`src/rtl/semaforo_pkg.sv`:
```
// ---------------------------------------------------------------------------
// semaforo_pkg
//   Shared definitions for the traffic-light controller and the pedestrian
//   button conditioner that sits in front of it.
//   - Light codes for the one-hot light buses {vermelho, amarelo, verde}.
//   - Pedestrian-request FSM state encoding (2 bits).
//   - Phase duration constants, in clock cycles, used by the light controller.
//   - is_red(): exact match on the red code. Any non-one-hot value is "not red".
// ---------------------------------------------------------------------------
package semaforo_pkg;

    // One-hot light codes {vermelho, amarelo, verde}
    localparam logic [2:0] LUZ_VERDE    = 3'b001;
    localparam logic [2:0] LUZ_AMARELO  = 3'b010;
    localparam logic [2:0] LUZ_VERMELHO = 3'b100;

    // Phase durations, in clock cycles
    localparam logic [7:0] VERDE    = 8'd10;
    localparam logic [7:0] AMARELO  = 8'd3;
    localparam logic [7:0] VERMELHO = 8'd8;

    // Pedestrian request FSM
    typedef enum logic [1:0] {
        ST_IDLE     = 2'd0,
        ST_PENDING  = 2'd1,
        ST_SERVING  = 2'd2,
        ST_COOLDOWN = 2'd3
    } ped_state_t;

    // Only the exact red code counts as red. Corrupted or multi-hot values are
    // deliberately treated as "not red" so a glitch cannot complete a request.
    function automatic logic is_red(input logic [2:0] luz);
        return (luz == LUZ_VERMELHO);
    endfunction

endpackage

```
`src/rtl/botao_pedestre_if.sv`:
```
// ---------------------------------------------------------------------------
// botao_pedestre_if
//   Signal bundle between the pedestrian button conditioner and its
//   surroundings (button pad, traffic-light controller, observers).
//   btn_raw    : raw asynchronous push-button level, 1 = pressed
//   A          : light A state from the controller, one-hot {R, Y, G}
//   bt         : request level towards the controller
//   pending    : request in flight (PENDING or SERVING)
//   served_cnt : number of served requests, wraps 255 -> 0
//   modport master : environment side (drives button and light A)
//   modport slave  : conditioner side (drives bt, pending, served_cnt)
// ---------------------------------------------------------------------------
interface botao_pedestre_if;

    logic       btn_raw;
    logic [2:0] A;
    logic       bt;
    logic       pending;
    logic [7:0] served_cnt;

    modport master (
        output btn_raw,
        output A,
        input  bt,
        input  pending,
        input  served_cnt
    );

    modport slave (
        input  btn_raw,
        input  A,
        output bt,
        output pending,
        output served_cnt
    );

endinterface

```
`src/rtl/debounce_botao.sv`:
```
// ---------------------------------------------------------------------------
// debounce_botao
//   Two-flop synchroniser followed by a level debouncer. The debounced level
//   only follows the synchronised button after it has differed from the
//   current debounced level for DEB_CYCLES consecutive cycles.
//   Parameters:
//     DEB_CYCLES : stable cycles needed to accept a new level (1..255)
//   Ports:
//     clk        : system clock, rising edge
//     rst        : asynchronous active-low reset
//     i_btn_raw  : raw asynchronous button level
//     o_btn_db   : debounced button level
// ---------------------------------------------------------------------------
module debounce_botao #(
    parameter logic [7:0] DEB_CYCLES = 8'd4
) (
    input  logic clk,
    input  logic rst,
    input  logic i_btn_raw,
    output logic o_btn_db
);

    logic       r_sync1;
    logic       r_btn_s;
    logic       r_btn_db;
    logic [7:0] r_cnt;
    logic [7:0] w_cnt_inc;
    logic       w_differs;
    logic       w_accept;

    assign w_cnt_inc = r_cnt + 8'd1;
    assign w_differs = (r_btn_s != r_btn_db);
    // The counter never actually holds DEB_CYCLES: the level is taken on the
    // cycle the increment would reach it, which keeps the latency at
    // DEB_CYCLES cycles after synchronisation.
    assign w_accept  = w_differs && (w_cnt_inc == DEB_CYCLES);

    always_ff @(posedge clk or negedge rst) begin
        if (!rst) begin
            r_sync1  <= 1'b0;
            r_btn_s  <= 1'b0;
            r_btn_db <= 1'b0;
            r_cnt    <= 8'd0;
        end else begin
            r_sync1 <= i_btn_raw;
            r_btn_s <= r_sync1;
            if (!w_differs) begin
                r_cnt <= 8'd0;
            end else if (w_accept) begin
                r_btn_db <= r_btn_s;
                r_cnt    <= 8'd0;
            end else begin
                r_cnt <= w_cnt_inc;
            end
        end
    end

    assign o_btn_db = r_btn_db;

endmodule

```
`src/rtl/botao_pedestre.sv`:
```
// ---------------------------------------------------------------------------
// botao_pedestre
//   Pedestrian button conditioner in front of the traffic-light controller.
//   A debounced rising edge of the button raises a held request on bt. The
//   request is served once light A is seen red; after A leaves red a cooldown
//   window rejects further presses. Served requests are counted.
//   Parameters:
//     DEB_CYCLES : debounce length in cycles (1..255)
//     COOLDOWN   : cycles after A leaves red during which presses are ignored
//                  (0..255); the cooldown state lasts COOLDOWN+1 cycles
//   Ports:
//     clk : system clock, rising edge
//     rst : asynchronous active-low reset, clears all state
//     bus : botao_pedestre_if.slave (btn_raw, A in; bt, pending,
//           served_cnt out)
// ---------------------------------------------------------------------------
module botao_pedestre
    import semaforo_pkg::*;
#(
    parameter logic [7:0] DEB_CYCLES = 8'd4,
    parameter logic [7:0] COOLDOWN   = 8'd6
) (
    input  logic                  clk,
    input  logic                  rst,
    botao_pedestre_if.slave       bus
);

    ped_state_t r_state;
    ped_state_t w_next;

    logic       w_btn_db;
    logic       r_btn_db_q;
    logic       w_press;
    logic       w_red;
    logic [7:0] r_cd_cnt;
    logic [7:0] r_served;
    logic       w_serve;
    logic       w_cd_load;
    logic       w_cd_dec;

    debounce_botao #(
        .DEB_CYCLES (DEB_CYCLES)
    ) u_deb (
        .clk       (clk),
        .rst       (rst),
        .i_btn_raw (bus.btn_raw),
        .o_btn_db  (w_btn_db)
    );

    // Rising edge of the debounced level only; releases are not events.
    assign w_press = w_btn_db & ~r_btn_db_q;
    assign w_red   = is_red(bus.A);

    // State register
    always_ff @(posedge clk or negedge rst) begin
        if (!rst) begin
            r_state <= ST_IDLE;
        end else begin
            r_state <= w_next;
        end
    end

    // Next state and transition strobes. Presses outside IDLE are dropped
    // simply by not being looked at.
    always_comb begin
        w_next    = r_state;
        w_serve   = 1'b0;
        w_cd_load = 1'b0;
        w_cd_dec  = 1'b0;
        case (r_state)
            ST_IDLE: begin
                if (w_press) begin
                    w_next = ST_PENDING;
                end
            end
            ST_PENDING: begin
                if (w_red) begin
                    w_next  = ST_SERVING;
                    w_serve = 1'b1;
                end
            end
            ST_SERVING: begin
                if (!w_red) begin
                    w_next    = ST_COOLDOWN;
                    w_cd_load = 1'b1;
                end
            end
            ST_COOLDOWN: begin
                if (r_cd_cnt == 8'd0) begin
                    w_next = ST_IDLE;
                end else begin
                    w_cd_dec = 1'b1;
                end
            end
            default: begin
                w_next = ST_IDLE;
            end
        endcase
    end

    // Edge-detect delay, cooldown counter and served counter
    always_ff @(posedge clk or negedge rst) begin
        if (!rst) begin
            r_btn_db_q <= 1'b0;
            r_cd_cnt   <= 8'd0;
            r_served   <= 8'd0;
        end else begin
            r_btn_db_q <= w_btn_db;
            if (w_cd_load) begin
                r_cd_cnt <= COOLDOWN;
            end else if (w_cd_dec) begin
                r_cd_cnt <= r_cd_cnt - 8'd1;
            end
            if (w_serve) begin
                // Free-running wrap at 255 -> 0
                r_served <= r_served + 8'd1;
            end
        end
    end

    // Outputs decoded straight from the state register, no extra flop
    assign bus.bt         = (r_state == ST_PENDING);
    assign bus.pending    = (r_state == ST_PENDING) || (r_state == ST_SERVING);
    assign bus.served_cnt = r_served;

endmodule

```
`src/flat_wrapper.sv`:
```
// flat-port wrapper written by rule: the top's interface ports become plain ports
module botao_pedestre_flat import semaforo_pkg::*;
#(
    parameter logic [7:0] DEB_CYCLES = 8'd4,
    parameter logic [7:0] COOLDOWN   = 8'd6
)
  (clk, rst, bus_btn_raw, bus_A, bus_bt, bus_pending, bus_served_cnt);
  botao_pedestre_if bus_i ();
  input  logic clk;
  input  logic rst;
  input wire logic [$bits(bus_i.btn_raw)-1:0] bus_btn_raw;
  input wire logic [$bits(bus_i.A)-1:0] bus_A;
  output wire logic [$bits(bus_i.bt)-1:0] bus_bt;
  output wire logic [$bits(bus_i.pending)-1:0] bus_pending;
  output wire logic [$bits(bus_i.served_cnt)-1:0] bus_served_cnt;
  assign bus_i.btn_raw = bus_btn_raw;
  assign bus_i.A = bus_A;
  assign bus_bt = bus_i.bt;
  assign bus_pending = bus_i.pending;
  assign bus_served_cnt = bus_i.served_cnt;
  botao_pedestre #(.DEB_CYCLES(DEB_CYCLES), .COOLDOWN(COOLDOWN)) u_core (.clk(clk), .rst(rst), .bus(bus_i));
endmodule
```
`config.mk`:
```
export PLATFORM = asap7
export DESIGN_NAME = botao_pedestre_flat
export DESIGN_NICKNAME = d
export VERILOG_FILES = /design/src/rtl/semaforo_pkg.sv /design/src/rtl/botao_pedestre_if.sv /design/src/rtl/debounce_botao.sv /design/src/rtl/botao_pedestre.sv /design/src/flat_wrapper.sv
export SDC_FILE = /design/constraint.sdc
export NUM_CORES = 1
export LEC_CHECK = 0
export ABC_AREA = 1
export ABC_CLOCK_PERIOD_IN_PS = 501
export BUFFER_PORTS_ARGS = -buffer_cell BUFx4_ASAP7_75t_R
export CORE_ASPECT_RATIO = 0.9
export CORE_MARGIN = 1
export CORE_UTILIZATION = 45
export CORNER = BC
export CTS_CLUSTER_SIZE = 40
export DETAILED_ROUTE_END_ITERATION = 10
export HOLD_SLACK_MARGIN = 8.0
export PLACE_DENSITY = 0.65
export REMOVE_ABC_BUFFERS = 1
export SLEW_MARGIN = 20
export SYNTH_ARGS = -nofsm -noshare
export SYNTH_HDL_FRONTEND = slang
export SYNTH_SLANG_ARGS = --single-unit
```
`constraint.sdc`:
```
# times in ps, capacitances in fF
create_clock -name clk -period 501 [get_ports clk]
set_clock_uncertainty 15 [all_clocks]
set_input_delay 50.1 -clock clk [delete_from_list [all_inputs] [get_ports clk]]
set_output_delay 50.1 -clock clk [all_outputs]
set_load 1 [all_outputs]
```
`asap7_excerpts/config.mk`:
```
# From asap7/config.mk (excerpt)
# The design's config.mk overrides what is set with ?=.
export DONT_USE_CELLS          = *x1p*_ASAP7* *xp*_ASAP7*
export DONT_USE_CELLS          += SDF* ICG*
export PLACE_DENSITY ?= 0.60
export MIN_ROUTING_LAYER       ?= M2
export MIN_CLK_ROUTING_LAYER   ?= M4
export MAX_ROUTING_LAYER       ?= M7
```
`asap7_excerpts/tech.lef`:
```
# From asap7/lef/asap7_tech_1x_201209.lef (excerpt)
LAYER M1
  TYPE ROUTING ;
  DIRECTION VERTICAL ;
  PITCH 0.036 ;
  WIDTH 0.018 ;
END M1
LAYER M2
  TYPE ROUTING ;
  DIRECTION HORIZONTAL ;
  WIDTH 0.018 ;
  PITCH 0.045 0.036 ;
END M2
LAYER M3
  TYPE ROUTING ;
  DIRECTION VERTICAL ;
  PITCH 0.036 ;
  WIDTH 0.018 ;
END M3
LAYER M4
  TYPE ROUTING ;
  DIRECTION HORIZONTAL ;
  PITCH 0.048 ;
  WIDTH 0.024 ;
END M4
LAYER M5
  TYPE ROUTING ;
  DIRECTION VERTICAL ;
  PITCH 0.048 ;
  WIDTH 0.024 ;
END M5
LAYER M6
  TYPE ROUTING ;
  DIRECTION HORIZONTAL ;
  PITCH 0.064 ;
  WIDTH 0.032 ;
END M6
LAYER M7
  TYPE ROUTING ;
  DIRECTION VERTICAL ;
  PITCH 0.064 ;
  WIDTH 0.032 ;
  TYPE ROUTING ;
  DIRECTION VERTICAL ;
END M7
# From asap7/lef/asap7sc7p5t_28_R_1x_220121a.lef (excerpt)
SITE asap7sc7p5t
  CLASS CORE ;
  SIZE 0.054 BY 0.270 ;
END asap7sc7p5t
```
`asap7_excerpts/setRC.tcl`:
```
# From asap7/setRC.tcl (excerpt)
# Resistance in kohm and capacitance in fF, per um of wire. Final timing uses extracted values instead.
set_layer_rc -layer M2 -resistance 4.62311E-02 -capacitance 1.84542E-01
set_layer_rc -layer M3 -resistance 3.63251E-02 -capacitance 1.53955E-01
set_layer_rc -layer M4 -resistance 2.03083E-02 -capacitance 1.89434E-01
set_layer_rc -layer M5 -resistance 1.93005E-02 -capacitance 1.71593E-01
set_layer_rc -layer M6 -resistance 1.18619E-02 -capacitance 1.76146E-01
set_layer_rc -layer M7 -resistance 1.25311E-02 -capacitance 1.47030E-01
set_wire_rc -signal -resistance 3.23151E-02 -capacitance 1.73323E-01
set_wire_rc -clock -resistance 5.13971E-02 -capacitance 1.44549E-01
```
`asap7_excerpts/cells.lib`:
```
/* An excerpt, not the whole library; the values are those that the flow read. Cells: for some kinds
   of gate, the type with the most instances after synthesis (run 1). It also covers part of the
   worst setup path after layout (run 1). Some of that path's arcs have their delay table, in full.
   Units and nominal conditions, the same in each file, are given once. Everything else is left out.
   */
/* asap7/lib/NLDM/asap7sc7p5t_INVBUF_RVT_FF_nldm_220122.lib.gz */
library (asap7sc7p5t_INVBUF_RVT_FF_nldm_211120) {
  delay_model : table_lookup;
  capacitive_load_unit (1,ff);
  leakage_power_unit : "1pW";
  time_unit : "1ps";
  voltage_unit : "1V";
  input_threshold_pct_fall : 50;
  input_threshold_pct_rise : 50;
  nom_temperature : 0;
  nom_voltage : 0.77;
  output_threshold_pct_fall : 50;
  output_threshold_pct_rise : 50;
  slew_lower_threshold_pct_fall : 10;
  slew_lower_threshold_pct_rise : 10;
  slew_upper_threshold_pct_fall : 90;
  slew_upper_threshold_pct_rise : 90;
  operating_conditions (PVT_0P77V_0C) {
    process : 1;
    temperature : 0;
    voltage : 0.77;
  }
  cell (INVx1_ASAP7_75t_R) {
    area : 0.04374;
    leakage_power () {
      value : 32.6162;
    }
    pin (Y) {
      direction : output;
      function : "!A";
    }
    pin (A) {
      direction : input;
      capacitance : 0.683716;
    }
  }
}
/* asap7/lib/NLDM/asap7sc7p5t_SIMPLE_RVT_FF_nldm_211120.lib.gz */
library (asap7sc7p5t_SIMPLE_RVT_FF_nldm_250407) {
  lu_table_template (delay_template_7x7) {
    variable_1 : input_net_transition;
    variable_2 : total_output_net_capacitance;
  }
  cell (NAND2x1_ASAP7_75t_R) {
    area : 0.08748;
    cell_leakage_power : 73.0228;
    leakage_power () {
      value : 73.0228;
    }
    pin (Y) {
      direction : output;
      function : "(!A) + (!B)";
    }
    pin (A) {
      direction : input;
      capacitance : 1.07898;
    }
    pin (B) {
      direction : input;
      capacitance : 1.08055;
    }
  }
  cell (NAND2x2_ASAP7_75t_R) {
    area : 0.1458;
    pin (Y) {
      direction : output;
      function : "(!A) + (!B)";
      timing () {
        related_pin : "A";
        timing_sense : negative_unate;
        timing_type : combinational;
        cell_rise (delay_template_7x7) {
          index_1 ("5, 10, 20, 40, 80, 160, 320");
          index_2 ("1.44, 2.88, 5.76, 11.52, 23.04, 46.08, 92.16");
          values ( \
            "7.70223, 9.71987, 13.6363, 21.3366, 36.6264, 67.135, 128.084", \
            "9.34862, 11.3785, 15.3199, 23.0438, 38.3531, 68.8662, 129.848", \
            "12.2252, 14.6549, 18.7669, 26.515, 41.8539, 72.3806, 133.367", \
            "16.3774, 19.5022, 24.8643, 33.517, 48.88, 79.4439, 140.475", \
            "22.4811, 26.5498, 33.5988, 44.9362, 62.9085, 93.5507, 154.657", \
            "31.7285, 37.1278, 46.3945, 61.2255, 84.9883, 121.485, 183.076", \
            "46.8582, 53.7978, 65.5195, 85.1937, 116.415, 164.683, 238.864" \
          );
        }
      }
    }
    pin (A) {
      direction : input;
      capacitance : 2.09909;
    }
    pin (B) {
      direction : input;
      capacitance : 2.22176;
    }
  }
}
/* asap7/lib/NLDM/asap7sc7p5t_SEQ_RVT_FF_nldm_220123.lib */
library (asap7sc7p5t_SEQ_RVT_FF_nldm_220123) {
  lu_table_template (delay_template_7x7) {
    variable_1 : input_net_transition;
    variable_2 : total_output_net_capacitance;
  }
  cell (DFFASRHQNx1_ASAP7_75t_R) {
    area : 0.37908;
    leakage_power () {
      value : 190.671;
    }
    pin (QN) {
      direction : output;
      function : "IQN";
      timing () {
        related_pin : "CLK";
        timing_sense : non_unate;
        timing_type : rising_edge;
        cell_fall (delay_template_7x7) {
          index_1 ("5, 10, 20, 40, 80, 160, 320");
          index_2 ("0.72, 1.44, 2.88, 5.76, 11.52, 23.04, 46.08");
          values ( \
            "36.5224, 40.4407, 46.7566, 56.3899, 71.9257, 99.6584, 153.253", \
            "38.0546, 41.9779, 48.2945, 57.9249, 73.4601, 101.169, 154.744", \
            "40.8568, 44.7739, 51.0991, 60.73, 76.2625, 103.966, 157.508", \
            "45.0069, 48.9207, 55.2367, 64.8754, 80.4174, 108.155, 161.747", \
            "50.5199, 54.4289, 60.7485, 70.3828, 85.9414, 113.695, 167.257", \
            "57.7569, 61.6462, 67.9493, 77.5765, 93.1119, 120.851, 174.49", \
            "66.8251, 70.6945, 76.9778, 86.5942, 102.135, 129.85, 183.41" \
          );
        }
      }
    }
    pin (CLK) {
      direction : input;
      capacitance : 0.503152;
    }
    pin (D) {
      direction : input;
      capacitance : 0.623429;
    }
    pin (RESETN) {
      direction : input;
      capacitance : 0.802909;
    }
    pin (SETN) {
      direction : input;
      capacitance : 1.16446;
    }
    ff (IQN,IQNN) {
      clear : "!SETN";
      clocked_on : "CLK";
      next_state : "!D";
      preset : "!RESETN";
    }
  }
}
```
# Cells and area after synthesis (run 1), for the excerpt's cell types
synth_cells_by_type:
  columns: ["lib_cell", "count", "total_area_um2"]
  rows:
  - ["DFFASRHQNx1", 30, 11.372]
  - ["INVx1", 30, 1.312]
  - ["NAND2x1", 19, 1.662]
  - ["NAND2x2", 1, 0.146]
  - ["other types (20)", 86, 9.608]
  - ["all cells", 166, 24.101]

# Worst setup path after layout (run 1), arc by arc
# Loads are pin plus wire capacitance. Wire resistance can move a delay away from a plain table lookup.
layout_path_start:
  path_kind: "reg2reg"
  launch_clk_at_ps: 36.3
layout_path_arcs:
  columns: ["lib_cell", "arc", "edge_in_out", "wire_delay_in_ps", "in_slew_ps", "load_cap_fF", "cell_delay_ps", "t_out_ps"]
  rows:
  - ["DFFASRHQNx1", "CLK->QN", "rise->fall", 0.0, 21.6, 5.91, 61.2, 97.5]
  - ["NAND2x2", "A->Y", "fall->rise", 0.7, 42.4, 3.83, 21.6, 119.8]
  - ["NOR2x2", "A->Y", "rise->fall", 0.4, 24.3, 4.08, 15.5, 135.7]
  - ["AND3x2", "A->Y", "fall->fall", 0.2, 18.0, 4.72, 20.4, 156.2]
  - ["AOI21x1", "A2->Y", "fall->rise", 0.3, 15.7, 10.48, 34.7, 191.2]
  - ["NOR2x1", "B->Y", "rise->fall", 1.0, 67.6, 2.16, 20.6, 212.8]
  - ["XOR2x2", "A->Y", "fall->rise", 0.1, 25.4, 0.69, 27.2, 240.2]
layout_capture:
  t_arrival_ps: 240.2
  t_required_ps: 512.2
  setup_slack_ps: 272.0

==> flow_summary.json, run 1 <==
{
  "status": "finished clean",
  "worstSetupPathType": "flip-flop to flip-flop",
  "syn_area_per_cell_um2": 0.145,
  "max_freq_mhz": 4370,
  "crit_slowest_cell": "DFFASRHQNx1",
  "htree_levels": 2,
  "io_pins": 16,
  "grt_pass1_vias": 1425,
  "grt_pass1_wl_um": 604,
  "routed_wl_um": 342,
  "antenna_cells": 0,
  "start_kind": "flip-flop",
  "place.gp.congestion": 0.507,
  "synth_area_leader_cell": "DFFASRHQNx1",
  "wl_m3_um": 171,
  "track_usage_pct": 5.45,
  "synth_area_leaders": "DFFASRHQNx1 (47%), XOR2x2 (7.3%), NAND2x1 (6.9%)",
  "die_w_um": 9.71,
  "p_total_mw": 0.429,
  "die_y_um": 8.94,
  "port_buffers": 15,
  "setup_tns_ps": 0,
  "yosysWarnings": 1,
  "ant_nets": 0,
  "reg2reg_from": "u_core.r_cd_cnt[0]",
  "startpoint": "u_core.r_cd_cnt[0]",
  "maxSlewViolCount": 0,
  "nNetsFinal": 223,
  "synth-main-ff-cell": "DFFASRHQNx1",
  "clockBufferDepth": 2,
  "dieArea_um2": 86.9,
  "synth_seq_cells": 30,
  "fin_crit_sh_pct": 45.7,
  "dr_total_vias": 1446,
  "wl_m4_um": 29,
  "slowest_delay_ps": 61,
  "worst_slew_pin_slew_ps": 67.6,
  "cts_sinks": 30,
  "clkTransAtPathRegs_ps": 22,
  "cp.arrival_ps": 240,
  "cts_made_buffers": 5,
  "grt_max_degree": 31,
  "powerDensity_nw_per_um2": 14700,
  "postSynthCellCount": 166,
  "worstHoldStart": "bus_btn_raw",
  "wl_per_cell_um": 1.28,
  "cap_violations": 0,
  "ctsResizeCount": 0,
  "dpl.hpwl_um": 263,
  "m2Wirelength_um": 132,
  "cts_tree": "done",
  "route.detailed.drc": 0,
  "route.top_layer_used": "M5",
  "overflow": 0,
  "cts-root-buf": "BUFx2",
  "worst_ep_required_time_ps": 512,
  "min_path_type": "input port to flip-flop",
  "utilization_pct": 56.3,
  "final_cell_mix": "INVx1 (30), DFFASRHQNx1 (30), TIEHIx1 (30)",
  "layout-drive-gt1-share_pct": 24.9,
  "routed_via_density": 5.42,
  "worst-path-max-fanout": 9,
  "area_growth_pct": 20.8,
  "leakagePower_nw": 14.2,
  "max-slew-margin-rel_pct": 78.9,
  "timing.hold.ws_ps": 11.8,
  "critPathCaptureType": "flip-flop",
  "drtIter0Drc": 39,
  "async_flop_share_pct": 100,
  "place_inst": 258,
  "rows": 25,
  "fp.coreArea_um2": 51.8,
  "ctsHoldBuffers": 2,
  "ys_types": 24,
  "fill_cells": 280,
  "post-cts-setup-buffer-count": 0,
  "hold_viol": 0,
  "drt-pass1-iter-count": 2,
  "final_cells": 267,
  "rsz0062_at_grt": "false",
  "ys_seq_area_share_pct": 47.2,
  "netlist.area_leader.share_pct": 47.2,
  "setup_viol": 0,
  "period_minus_slack_ps": 229,
  "clk_latency_ps": 36,
  "vdd_ir_drop_max_v": 0.00294,
  "initial_core_util_pct": 46.6,
  "crit_chain": "NAND2x2, NOR2x2, AND3x2, AOI21x1, NOR2x1, XOR2x2",
  "synth_area_um2": 24.1
}
## where the power goes
part	switching [mW]	internal (mW)
Clock	0.0307	0.0402
Sequential	0.0342	0.119
Combinational	0.0994	0.105
## critical path, delay by kind of cell (launching register included)
family | cells | cell delay (ps)
compound gates | 1 | 35
simple gates | 4 | 78
flops | 1 | 61
xor+xnor | 1 | 27
## worst paths after layout
path                                    endpoint  slack [ps]  cells after the start
hold / removal              u_core.u_deb.r_sync1          12                      2
min in group asynchronous     u_core.r_cd_cnt[2]          17                      2
setup reg to reg               u_core.r_state[0]         272                      6
max in group asynchronous  u_core.u_deb.r_cnt[3]         437                      2
hold reg to reg             u_core.u_deb.r_btn_s          17                      1
setup / recovery               u_core.r_state[0]         272                      6
## final cells by class
class	instances	area, µm²	share of cell area, %
Sequential cell	30	11.4	39.1
Multi-Input combinational cell	103	11.2	38.3
Timing Repair Buffer	17	1.68	5.76
Tap cell	50	1.46	5.01
Inverter	30	1.31	4.51
Tie cell	30	1.31	4.51
Clock buffer	7	0.831	2.85
## routing by layer
| metal | vias up | global-route usage, % |
|---|---|---|
| M3 | 52 | 10.9 |
| M7 | - | 0 |
| M5 | 0 | 1.91 |
| M6 | 0 | 0 |
| M4 | 12 | 2.75 |
| M2 | 803 | 11.1 |
| M1 | 579 | - |
## cells in the mapped netlist (2+ instances only)
library cell,number
NAND3x1,3
NOR2x1,17
AND3x1,7
NAND2x1,19
INVx1,30
OA21x2,2
OR2x2,3
XNOR2x2,2
XOR2x2,11
AND2x2,8
OAI21x1,14
AO21x1,3
DFFASRHQNx1,30
AOI21x1,7
## logic make-up after synthesis
group,after synthesis,synth area share [%]
other,1,0.181
AO/OA/AOI/OAI,28,13.3
XOR/XNOR,13,8.65
AND/OR/NAND/NOR,62,24.3
flip-flops,30,47.2
buffers and inverters,32,6.35
## sequential cells by signal, summed over array words and instances (netlist names)
register / count
u_core.r_state: 2
u_core.u_deb.r_sync1: 1
u_core.r_cd_cnt: 8
u_core.r_btn_db_q: 1
u_core.u_deb.r_btn_s: 1
u_core.bus.served_cnt: 8
u_core.u_deb.r_cnt: 8
u_core.u_deb.o_btn_db: 1
## per-stage QoR
stage          area, µm²  setup slack [ps]
6_report            29.1               272
5_1_grt             29.1               265
4_1_cts             29.1               272
3_5_place_dp        28.1               273
3_3_place_gp        28.1               276
2_1_floorplan       25.2               283
Power figures use the tool's default switching activity.
==> run 2, diff against run 1 <==
--- a/config.mk
+++ b/config.mk
@@ -5,8 +5,8 @@
 export SDC_FILE = /design/constraint.sdc
 export NUM_CORES = 1
 export LEC_CHECK = 0
-export ABC_AREA = 1
-export ABC_CLOCK_PERIOD_IN_PS = 501
+export ABC_AREA = 0
+export ABC_CLOCK_PERIOD_IN_PS = 210
 export BUFFER_PORTS_ARGS = -buffer_cell BUFx4_ASAP7_75t_R
 export CORE_ASPECT_RATIO = 0.9
 export CORE_MARGIN = 1
@@ -15,7 +15,7 @@
 export CTS_CLUSTER_SIZE = 40
 export DETAILED_ROUTE_END_ITERATION = 10
 export HOLD_SLACK_MARGIN = 8.0
-export PLACE_DENSITY = 0.65
+export PLACE_DENSITY = 0.67
 export REMOVE_ABC_BUFFERS = 1
 export SLEW_MARGIN = 20
 export SYNTH_ARGS = -nofsm -noshare
==> constraint.sdc (replaced) <==
# times in ps, capacitances in fF
create_clock -name clk -period 210 [get_ports clk]
set_clock_uncertainty 15 [all_clocks]
set_input_delay 21 -clock clk [delete_from_list [all_inputs] [get_ports clk]]
set_output_delay 21 -clock clk [all_outputs]
set_load 1 [all_outputs]
==> run 2 against run 1 <==
Compared with the run above:
- clock power increased by 130%
- count of clock-buffer cells in the layout is 1 higher
- area after synthesis fell by 7.6%
- critical path type unchanged
- critical endpoint is now u_core.bus.served_cnt[3]
- highest routed layer unchanged
==> flow_summary.json, run 2 <==
{
  "area_growth_pct": 25.3,
  "worstSetupPathType": "flip-flop to flip-flop",
  "start_kind": "flip-flop",
  "synthAdderAreaFrac_pct": 0,
  "multi_input_area_um2": 9.56,
  "port_buffers": 15,
  "synth-main-ff-cell": "DFFASRHQNx1",
  "ctsHoldBuffers": 6,
  "leakagePower_nw": 13.4,
  "ys_seq_area_share_pct": 51.1,
  "track_usage_pct": 5.75,
  "synth_area_um2": 22.3,
  "fp.coreArea_um2": 47.6,
  "postSynthCellCount": 140,
  "place.gp.congestion": 0.551,
  "synth_xor_area_share_pct": 8.91,
  "layout-drive-gt1-share_pct": 32.0,
  "min_path_type": "input port to async pin",
  "synthSimpleGateAreaFrac_pct": 22.7,
  "cp.arrival_ps": 210,
  "io_pins": 16,
  "dr_total_vias": 1449,
  "dieArea_um2": 81.6,
  "wl_per_cell_um": 1.42,
  "overflow": 0,
  "setup_tns_ps": 0,
  "clkTransAtPathRegs_ps": 20,
  "final_cell_mix": "DFFASRHQNx1 (30), TIEHIx1 (30), INVx1 (17)",
  "place_ws_ps": 10.7,
  "fill_cells": 245,
  "syn_area_per_cell_um2": 0.159,
  "route.detailed.drc": 0,
  "worst-path-max-fanout": 7,
  "synth_seq_cells": 30,
  "powerDensity_nw_per_um2": 30200,
  "period_minus_slack_ps": 201,
  "ant_nets": 0,
  "worst_slew_pin_slew_ps": 94.6,
  "yosysWarnings": 1,
  "routed_via_density": 5.84,
  "max_freq_mhz": 4960,
  "post-cts-setup-buffer-count": 0,
  "worst_ep_required_time_ps": 218,
  "m2Wirelength_um": 124,
  "ctsResizeCount": 0,
  "drtIter0Drc": 5,
  "antenna_cells": 0,
  "wl_m3_um": 185,
  "synth-compound-area-share_pct": 11.3,
  "fin_crit_sh_pct": 95.9,
  "setup_viol": 0,
  "critPathCaptureType": "flip-flop",
  "startpoint": "u_core.r_state[1]",
  "cts-root-buf": "BUFx2",
  "ys_types": 29,
  "rsz0062_at_grt": "false",
  "netlist.area_leader.share_pct": 51.1,
  "rows": 24,
  "htree_levels": 2,
  "nNetsFinal": 205,
  "initial_core_util_pct": 46.8,
  "vdd_ir_drop_max_v": 0.00539,
  "async_flop_share_pct": 100,
  "clk_latency_ps": 36,
  "synth_area_leaders": "DFFASRHQNx1 (51%), AND3x1 (5.1%), XOR2x2 (3.6%)",
  "synth_comb_area_leader": "simple AND/OR/NAND/NOR gates",
  "max-slew-margin-rel_pct": 70.4,
  "clockBufferDepth": 2,
  "drt-pass1-iter-count": 3,
  "die_w_um": 9.41,
  "cts_made_buffers": 5,
  "routed_wl_um": 352,
  "seq_area_um2": 11.4,
  "maxSlewViolCount": 0,
  "cap_violations": 0,
  "cts_sinks": 30,
  "reg2reg_from": "u_core.r_state[1]",
  "dpl.hpwl_um": 271,
  "yosysMostFrequentCell": "DFFASRHQNx1",
  "status": "finished clean",
  "synth_area_leader_cell": "DFFASRHQNx1",
  "wl_m4_um": 27,
  "finalWorstSetupSlack_ps": 8.51,
  "hold_viol": 0,
  "grt_pass1_vias": 1368,
  "grt_pass1_wl_um": 596,
  "cts_tree": "done",
  "grt_max_degree": 31,
  "ys_top_cells_by_count": "DFFASRHQNx1 (30), INVx1 (17), AND3x1 (13)",
  "die_y_um": 8.67
}
[run 2: area by class of cell]
cell class	count	area share, %
flip-flops and latches	30	40.8
multi-input cells	86	34.3
repair buffers	28	9.25
well taps	48	5.02
tie cells	30	4.70
clock buffers	8	3.03
inverters	18	2.98
[run 2: final timing paths]
check | to | slack (ps) | depth (start not counted)
max | u_core.bus.served_cnt[3] | 9 | 4
min | u_core.bus.served_cnt[6] | 10 | 3
max reg2reg | u_core.bus.served_cnt[3] | 9 | 4
min reg2reg | u_core.u_deb.r_btn_s | 17 | 1
max in group asynchronous | u_core.r_cd_cnt[2] | 150 | 3
min in group clk | u_core.r_state[1] | 13 | 4
[run 2: through the flow]
| step | instance area, µm² | std cells | total power, mW | hold WS [ps] | utilization, % |
|---|---|---|---|---|---|
| global route | 27.9 | 248 | 0.873 | 11.0 | 58.6 |
| finish | 27.9 | 248 | 0.844 | 9.82 | 58.6 |
| detailed placement | 26.6 | 234 | 0.686 | 12.3 | 55.9 |
| CTS | 27.9 | 248 | 0.849 | 10.9 | 58.6 |
| floorplan | 23.1 | 164 | 0.579 | -10.9 | - |
| global placement | 26.6 | 234 | 0.676 | 12.4 | 55.9 |
[run 2: routing by layer]
metal	up-vias	GRT usage, %	share of wire (%)
M5	0	2.24	4.0
M4	17	2.77	7.7
M6	0	0	0
M7	-	0	0
M3	59	11.8	53
M2	822	11.2	35
M1	551	-	-
[run 2: cells by family (layout without fill, tap and decap cells)]
group	count (synthesis)	in the layout
simple gates	52	52
xor+xnor	12	12
other cells	1	30
flops	30	30
compound gates	22	22
buf+inv	23	54
[run 2: critical path: stages, from the launching register on]
cell	delay (ps)
DFFASRHQNx1	62
INVx4	10
OR5x1	50
OR3x1	29
XNOR2x2	22
[run 2: report_power, final]
part / internal (mW) / switching [mW]
registers: 0.250 / 0.0694
clock network: 0.0912 / 0.0720
logic: 0.198 / 0.163
